$ cat src/rtl/axis_fifo_wr_arbiter_if.sv
// ============================================================================
// Module      : axis_fifo_wr_arbiter_if
// Description : Bundle of the AXI-Stream source handshakes and the FIFO write
//               port seen by axis_fifo_wr_arbiter.
//               Signals:
//                 s_tdata    - packed source data, source i at [i*DATA_WIDTH +: DATA_WIDTH]
//                 s_tvalid   - per-source valid
//                 s_tlast    - per-source end of packet
//                 s_tready   - per-source ready (driven by the arbiter)
//                 fifo_din   - FIFO word {last, src_id, data} (driven by the arbiter)
//                 fifo_wr_en - FIFO write strobe (driven by the arbiter)
//                 fifo_full  - FIFO full flag
//               Modports: slave = arbiter side, master = sources/FIFO side.
// Revision    : 1.0 - initial release
// ============================================================================
`default_nettype none

interface axis_fifo_wr_arbiter_if #(
    parameter int DATA_WIDTH   = 32,
    parameter int NUM_SRC      = 4,
    parameter int SRC_ID_WIDTH = $clog2(NUM_SRC)
);
    logic [NUM_SRC*DATA_WIDTH-1:0]        s_tdata;
    logic [NUM_SRC-1:0]                   s_tvalid;
    logic [NUM_SRC-1:0]                   s_tlast;
    logic [NUM_SRC-1:0]                   s_tready;
    logic [DATA_WIDTH+SRC_ID_WIDTH:0]     fifo_din;
    logic                                 fifo_wr_en;
    logic                                 fifo_full;

    modport slave (
        input  s_tdata, s_tvalid, s_tlast, fifo_full,
        output s_tready, fifo_din, fifo_wr_en
    );

    modport master (
        output s_tdata, s_tvalid, s_tlast, fifo_full,
        input  s_tready, fifo_din, fifo_wr_en
    );
endinterface

`default_nettype wire

$ cat src/rtl/axis_fifo_wr_arbiter.sv
// ============================================================================
// Module      : axis_fifo_wr_arbiter
// Description : Packet-level round-robin arbiter sharing the async_fifo write
//               port among NUM_SRC AXI-Stream sources. Each FIFO word is
//               {last, src_id, data}. Packets longer than MAX_PKT_BEATS are
//               truncated (last forced on the final written beat) and their
//               tail is accepted and discarded.
//               Ports:
//                 wr_clk_i      - write-domain clock
//                 wr_rst_i      - asynchronous active-high reset
//                 bus           - source handshakes + FIFO write port
//                 err_clr_i     - clears overrun_err_o
//                 busy_o        - a source currently holds the grant
//                 grant_id_o    - current / most recent granted source
//                 overrun_err_o - sticky: a packet was truncated
//                 pkt_count_o   - packets written to the FIFO (wraps)
// Revision    : 1.0 - initial release
// ============================================================================
`default_nettype none

module axis_fifo_wr_arbiter #(
    parameter int DATA_WIDTH    = 32,
    parameter int NUM_SRC       = 4,
    parameter int SRC_ID_WIDTH  = $clog2(NUM_SRC),
    parameter int MAX_PKT_BEATS = 256,
    parameter int CNT_WIDTH     = 16
) (
    input  wire logic                    wr_clk_i,
    input  wire logic                    wr_rst_i,
    axis_fifo_wr_arbiter_if.slave        bus,
    input  wire logic                    err_clr_i,
    output logic                         busy_o,
    output logic [SRC_ID_WIDTH-1:0]      grant_id_o,
    output logic                         overrun_err_o,
    output logic [CNT_WIDTH-1:0]         pkt_count_o
);
    localparam int BEAT_W = $clog2(MAX_PKT_BEATS);
    localparam logic [BEAT_W-1:0]       c_beat_last = BEAT_W'(MAX_PKT_BEATS - 1);
    // Pointer starts at the last source so source 0 is searched first.
    localparam logic [SRC_ID_WIDTH-1:0] c_ptr_init  = SRC_ID_WIDTH'(NUM_SRC - 1);

    typedef enum logic [1:0] {
        ST_IDLE = 2'd0,
        ST_PASS = 2'd1,
        ST_DROP = 2'd2
    } state_t;

    state_t                      state_q, state_d;
    logic [SRC_ID_WIDTH-1:0]     grant_q, grant_d;
    logic [SRC_ID_WIDTH-1:0]     ptr_q, ptr_d;
    logic [BEAT_W-1:0]           beat_q, beat_d;
    logic                        err_q, err_d;
    logic [CNT_WIDTH-1:0]        pkt_q, pkt_d;

    logic [DATA_WIDTH-1:0]       w_src_data [NUM_SRC];
    logic [DATA_WIDTH-1:0]       w_data;
    logic                        w_valid;
    logic                        w_last;
    logic                        w_found;
    logic [SRC_ID_WIDTH-1:0]     w_pick;
    logic [SRC_ID_WIDTH-1:0]     w_idx;
    logic [NUM_SRC-1:0]          w_tready;
    logic                        w_wr_en;
    logic [DATA_WIDTH+SRC_ID_WIDTH:0] w_din;

    genvar gi;
    generate
        for (gi = 0; gi < NUM_SRC; gi++) begin : g_unpack
            assign w_src_data[gi] = bus.s_tdata[gi*DATA_WIDTH +: DATA_WIDTH];
        end
    endgenerate

    assign w_data  = w_src_data[grant_q];
    assign w_valid = bus.s_tvalid[grant_q];
    assign w_last  = bus.s_tlast[grant_q];

    // Round-robin search from ptr+1 upward with wrap. Walking k downward lets
    // the closest requester (smallest k) overwrite any farther one.
    always_comb begin
        w_found = 1'b0;
        w_pick  = '0;
        w_idx   = '0;
        for (int k = NUM_SRC; k >= 1; k--) begin
            w_idx = SRC_ID_WIDTH'((int'(ptr_q) + k) % NUM_SRC);
            if (bus.s_tvalid[w_idx]) begin
                w_found = 1'b1;
                w_pick  = w_idx;
            end
        end
    end

    always_comb begin
        state_d  = state_q;
        grant_d  = grant_q;
        ptr_d    = ptr_q;
        beat_d   = beat_q;
        err_d    = err_q;
        pkt_d    = pkt_q;
        w_tready = '0;
        w_wr_en  = 1'b0;
        w_din    = {w_last, grant_q, w_data};

        // Clear first so a truncation in the same cycle overrides it.
        if (err_clr_i) begin
            err_d = 1'b0;
        end

        case (state_q)
            ST_IDLE: begin
                if (w_found) begin
                    grant_d = w_pick;
                    state_d = ST_PASS;
                end
            end
            ST_PASS: begin
                w_tready[grant_q] = !bus.fifo_full;
                if (w_valid && !bus.fifo_full) begin
                    w_wr_en = 1'b1;
                    beat_d  = beat_q + 1'b1;
                    if (w_last) begin
                        pkt_d   = pkt_q + 1'b1;
                        ptr_d   = grant_q;
                        beat_d  = '0;
                        state_d = ST_IDLE;
                    end else if (beat_q == c_beat_last) begin
                        // Length limit reached: close the packet in the FIFO
                        // and swallow the rest of it.
                        w_din[DATA_WIDTH+SRC_ID_WIDTH] = 1'b1;
                        err_d   = 1'b1;
                        pkt_d   = pkt_q + 1'b1;
                        ptr_d   = grant_q;
                        beat_d  = '0;
                        state_d = ST_DROP;
                    end
                end
            end
            ST_DROP: begin
                // Discarded beats never touch the FIFO, so full is irrelevant.
                w_tready[grant_q] = 1'b1;
                if (w_valid && w_last) begin
                    state_d = ST_IDLE;
                end
            end
            default: begin
                state_d = ST_IDLE;
            end
        endcase
    end

    always_ff @(posedge wr_clk_i or posedge wr_rst_i) begin
        if (wr_rst_i) begin
            state_q <= ST_IDLE;
            grant_q <= '0;
            ptr_q   <= c_ptr_init;
            beat_q  <= '0;
            err_q   <= 1'b0;
            pkt_q   <= '0;
        end else begin
            state_q <= state_d;
            grant_q <= grant_d;
            ptr_q   <= ptr_d;
            beat_q  <= beat_d;
            err_q   <= err_d;
            pkt_q   <= pkt_d;
        end
    end

    assign bus.s_tready   = w_tready;
    assign bus.fifo_wr_en = w_wr_en;
    assign bus.fifo_din   = w_din;
    assign busy_o         = (state_q != ST_IDLE);
    assign grant_id_o     = grant_q;
    assign overrun_err_o  = err_q;
    assign pkt_count_o    = pkt_q;

endmodule

`default_nettype wire
$ cat src/flat_wrapper.sv
// flat-port wrapper written by rule: the top's interface ports become plain ports
module axis_fifo_wr_arbiter_flat 
#(
    parameter int DATA_WIDTH    = 32,
    parameter int NUM_SRC       = 4,
    parameter int SRC_ID_WIDTH  = $clog2(NUM_SRC),
    parameter int MAX_PKT_BEATS = 256,
    parameter int CNT_WIDTH     = 16
)
  (wr_clk_i, wr_rst_i, err_clr_i, busy_o, grant_id_o, overrun_err_o, pkt_count_o, bus_s_tdata, bus_s_tvalid, bus_s_tlast, bus_fifo_full, bus_s_tready, bus_fifo_din, bus_fifo_wr_en);
  axis_fifo_wr_arbiter_if #(.DATA_WIDTH(DATA_WIDTH), .NUM_SRC(NUM_SRC), .SRC_ID_WIDTH(SRC_ID_WIDTH)) bus_i ();
  input  wire logic wr_clk_i;
  input  wire logic wr_rst_i;
  input  wire logic err_clr_i;
  output logic busy_o;
  output logic [SRC_ID_WIDTH-1:0] grant_id_o;
  output logic overrun_err_o;
  output logic [CNT_WIDTH-1:0] pkt_count_o;
  input wire logic [$bits(bus_i.s_tdata)-1:0] bus_s_tdata;
  input wire logic [$bits(bus_i.s_tvalid)-1:0] bus_s_tvalid;
  input wire logic [$bits(bus_i.s_tlast)-1:0] bus_s_tlast;
  input wire logic [$bits(bus_i.fifo_full)-1:0] bus_fifo_full;
  output wire logic [$bits(bus_i.s_tready)-1:0] bus_s_tready;
  output wire logic [$bits(bus_i.fifo_din)-1:0] bus_fifo_din;
  output wire logic [$bits(bus_i.fifo_wr_en)-1:0] bus_fifo_wr_en;
  assign bus_i.s_tdata = bus_s_tdata;
  assign bus_i.s_tvalid = bus_s_tvalid;
  assign bus_i.s_tlast = bus_s_tlast;
  assign bus_i.fifo_full = bus_fifo_full;
  assign bus_s_tready = bus_i.s_tready;
  assign bus_fifo_din = bus_i.fifo_din;
  assign bus_fifo_wr_en = bus_i.fifo_wr_en;
  axis_fifo_wr_arbiter #(.DATA_WIDTH(DATA_WIDTH), .NUM_SRC(NUM_SRC), .SRC_ID_WIDTH(SRC_ID_WIDTH), .MAX_PKT_BEATS(MAX_PKT_BEATS), .CNT_WIDTH(CNT_WIDTH)) u_core (.wr_clk_i(wr_clk_i), .wr_rst_i(wr_rst_i), .bus(bus_i), .err_clr_i(err_clr_i), .busy_o(busy_o), .grant_id_o(grant_id_o), .overrun_err_o(overrun_err_o), .pkt_count_o(pkt_count_o));
endmodule
$ cat config.mk
export PLATFORM = asap7
export DESIGN_NAME = axis_fifo_wr_arbiter_flat
export DESIGN_NICKNAME = d
export VERILOG_FILES = /design/src/rtl/axis_fifo_wr_arbiter_if.sv /design/src/rtl/axis_fifo_wr_arbiter.sv /design/src/flat_wrapper.sv
export SDC_FILE = /design/constraint.sdc
export NUM_CORES = 1
export LEC_CHECK = 0
export ABC_AREA = 1
export BUFFER_PORTS_ARGS = -buffer_cell BUFx2_ASAP7_75t_R
export CAP_MARGIN = 20
export CORE_ASPECT_RATIO = 0.9
export CORE_MARGIN = 1
export CORE_UTILIZATION = 51
export CORNER = WC
export CTS_CLUSTER_SIZE = 24
export DETAILED_ROUTE_END_ITERATION = 7
export PLACE_DENSITY = 0.95
export SLEW_MARGIN = 20
export SYNTH_ARGS = -nofsm -noshare
export SYNTH_HDL_FRONTEND = slang
export SYNTH_SLANG_ARGS = --single-unit
$ cat constraint.sdc
# times in ps, capacitances in fF
create_clock -name wr_clk_i -period 1080 [get_ports wr_clk_i]
set_input_delay 324 -clock wr_clk_i [delete_from_list [all_inputs] [get_ports wr_clk_i]]
set_output_delay 324 -clock wr_clk_i [all_outputs]
set_load 1 [all_outputs]
==> results_dict.tcl <==
set metrics [dict create \
    fill_cells 482 \
    p_leak_nw 655 \
    grt_max_degree 34 \
    yosysWarningCount 1 \
    numCtsBuffers 5 \
    cp-end-kind "output port" \
    dr.pass1.iters 4 \
    max_freq_mhz 1100 \
    drcViolationCount 0 \
    fin_nets 727 \
    die_h_um 11.0 \
    ys_ff_latch 31 \
    cp.arrival_ps 587 \
    multi_input_area_um2 30.2 \
    regArea_um2 11.8 \
    grt_pass1_wl_um 2090 \
    path_clk_slew_ps 45 \
    path_max_fanout 10 \
    relSlewSlack_pct 34.1 \
    place_congestion 0.557 \
    status "completed" \
    fp.dieW_um 12.0 \
    synth-simple-area-share_pct 28.6 \
    drive_above_1_share_pct 44.9 \
    synth_compound_area_share_pct 30.8 \
    htree_levels 2 \
    hold_viol_final 0 \
    vias_per_cell 6.89 \
    final.setup.tns_ps 0 \
    start_util_pct 51.9 \
    io_pins 200 \
    cts_tree "done" \
    final_cell_mix "208 x BUFx2, 53 x NAND2x1, 42 x INVx1" \
    whs_endpoint "u_core.beat_q[1]$_DFFE_PP0P_" \
    postRouteAntennaNets 0 \
    min_path_cells 1 \
    clock_path_buffers 2 \
    port_buffers 199 \
    setup_viol 0 \
    worst-setup-path-type "input port to output port" \
    r2r-start "u_core.grant_id_o[0]$_DFFE_PP0P_" \
    cts_resized 0 \
    rows 33 \
    wl_per_cell_um 2.07 \
    synth_fa_ha_area_share_pct 0 \
    clock_skew_ps 9.21 \
    grt_remaining_overflow 0 \
    start_kind "input port" \
    p_per_area_nw_per_um2 3560 \
    layout_commonest_cell "BUFx2" \
    cts.sink_count 31 \
    dp_hpwl_um 1120 \
    rsz0062_at_grt "false" \
    core_um2 88.5 \
    synthXorXnorAreaFrac_pct 6.28 \
    synth_cells 364 \
    drtIter0Drc 114 \
    wirelength_um 1350 \
    max-vdd-ir-drop_v 0.00155 \
    synth_cell_types 35 \
    ctsHoldBuffers 0 \
    period_needed_ps 911 \
    worst_pin_slew_ps 211 \
    synth-seq-area-share_pct 25.6 \
    hold_start "u_core.beat_q[1]$_DFFE_PP0P_" \
    maxSlewViolCount 0 \
    die-area_um2 132 \
    grt_pass1_vias 4198 \
    total_power_mw 0.227 \
    drv_cap 0 \
    synth_area_um2 46.0 \
    finalCritPeriodShare_pct 84.4 \
    reg2reg_depth 9 \
    cts_root_buffer "BUFx2" \
    insertion_delay_ps 79 \
    rrSetupSlack_ps 509 \
    worstPathRequired_ps 756 \
    hp-class "flop to flop" \
    syn_avg_cell_area_um2 0.126 \
    grtUsageTotal_pct 12.1 \
    synth_comb_area_leader "compound AO/OA/AOI/OAI gates" \
    cts_setup_buffers 0 \
    antennaDiodeCount 0 \
    syn_to_final_growth_pct 38.5 \
    r2r-end "u_core.pkt_count_o[3]$_DFFE_PP0P_" \
    vias 4504 \
]
registers in the layout, indices dropped and copies added (netlist names):
register	count
u_core.pkt_count_o	16
u_core.beat_q	8
u_core.grant_id_o	2
u_core.ptr_q	2
u_core.state_q	2
u_core.overrun_err_o	1
power breakdown:
group | internal (mW) | switching, mW | leakage [nW] | total [mW]
Combinational | 0.0774 | 0.0849 | 574 | 0.163
Sequential | 0.0307 | 0.0112 | 63.1 | 0.0420
Clock | 0.0128 | 0.00923 | 17.4 | 0.0220
cell usage after synthesis:
master / number / share of area [%]
BUFx2: 17 / 2.7
OR2x2: 1 / 0.19
BUFx6f: 1 / 0.32
XOR2x2: 16 / 5.6
XNOR2x2: 2 / 0.70
AO21x1: 3 / 0.57
BUFx3: 1 / 0.19
INVx2: 2 / 0.25
NOR2x1: 36 / 6.8
NAND2x2: 5 / 1.6
OA21x2: 1 / 0.22
AND2x4: 1 / 0.32
DFFASRHQNx1: 31 / 26
NOR2x2: 1 / 0.32
NAND3x1: 5 / 1.7
TIEHIx1: 1 / 0.095
NAND2x1: 53 / 10
AND4x1: 1 / 0.22
AO221x1: 32 / 10
AND3x1: 5 / 0.95
NOR3x1: 1 / 0.35
OR3x1: 12 / 2.3
INVx5: 1 / 0.22
BUFx12f: 1 / 0.57
BUFx4f: 1 / 0.25
OAI21x1: 29 / 7.4
AOI22x1: 3 / 0.95
AND2x2: 15 / 2.9
AO31x2: 1 / 0.51
OAI22x1: 2 / 0.63
NAND3x2: 1 / 0.63
INVx1: 44 / 4.2
AO22x1: 32 / 9.1
OR4x1: 1 / 0.22
AOI21x1: 5 / 1.3
layer usage:
layer	wire length [um]	up-vias	share of wire [%]	global-route usage [%]
M1	-	1674	-	-
M2	435	2318	32	25.0
M3	644	410	48	24.8
M4	180	102	13	4.36
M5	94	0	6.9	4.94
M6	0	0	0	0
M7	0	-	0	0
cells by family (layout without fill, tap and decap cells):
logic type	Yosys count	in the layout
buffers and inverters	68	262
AO/OA/AOI/OAI	108	108
AND/OR/NAND/NOR	138	138
XOR/XNOR	18	18
flip-flops	31	31
other	1	31
worst max path at each step:
stage | slack, ps | from | endpoint | depth (start not counted)
2_1_floorplan | 169 | bus_s_tvalid[1] | bus_fifo_din[34] | 9
3_3_place_gp | 174 | bus_s_tvalid[1] | bus_fifo_din[34] | 10
3_5_place_dp | 169 | bus_s_tvalid[1] | bus_fifo_din[34] | 10
4_1_cts | 162 | u_core.grant_id_o[0]$_DFFE_PP0P_ | bus_fifo_din[6] | 5
5_1_grt | 155 | bus_s_tvalid[1] | bus_fifo_din[34] | 10
6_report | 169 | bus_s_tvalid[1] | bus_fifo_din[34] | 10
through the flow:
step / hold slack, ps / instance area (um2) / setup WS, ps / std cells / util [%]
floorplan: 85.0 / 47.3 / 169 / 394 / -
finish: 89.3 / 63.7 / 169 / 654 / 71.9
CTS: 88.5 / 63.4 / 162 / 652 / 71.6
global placement: 88.0 / 62.2 / 174 / 642 / 70.2
detailed placement: 88.8 / 62.4 / 169 / 644 / 70.5
global route: 92.2 / 63.7 / 155 / 654 / 71.9
final cells by class:
type | count | share of cell area [%]
multi-input cells | 264 | 47.4
clock buffers | 8 | 1.53
flip-flops and latches | 31 | 18.5
tie cells | 31 | 2.13
well taps | 66 | 3.02
repair buffers | 207 | 24.0
inverters | 47 | 3.41
worst max-delay path, cell delays in order:
cell and delay, ps:
BUFx2 29, INVx1 17, NOR2x1 17, OAI21x1 34, NAND2x2 31, NAND3x2 33
INVx5 30, NAND2x2 22, NAND2x1 14, BUFx2 31
(Power assumes the default switching activity.)
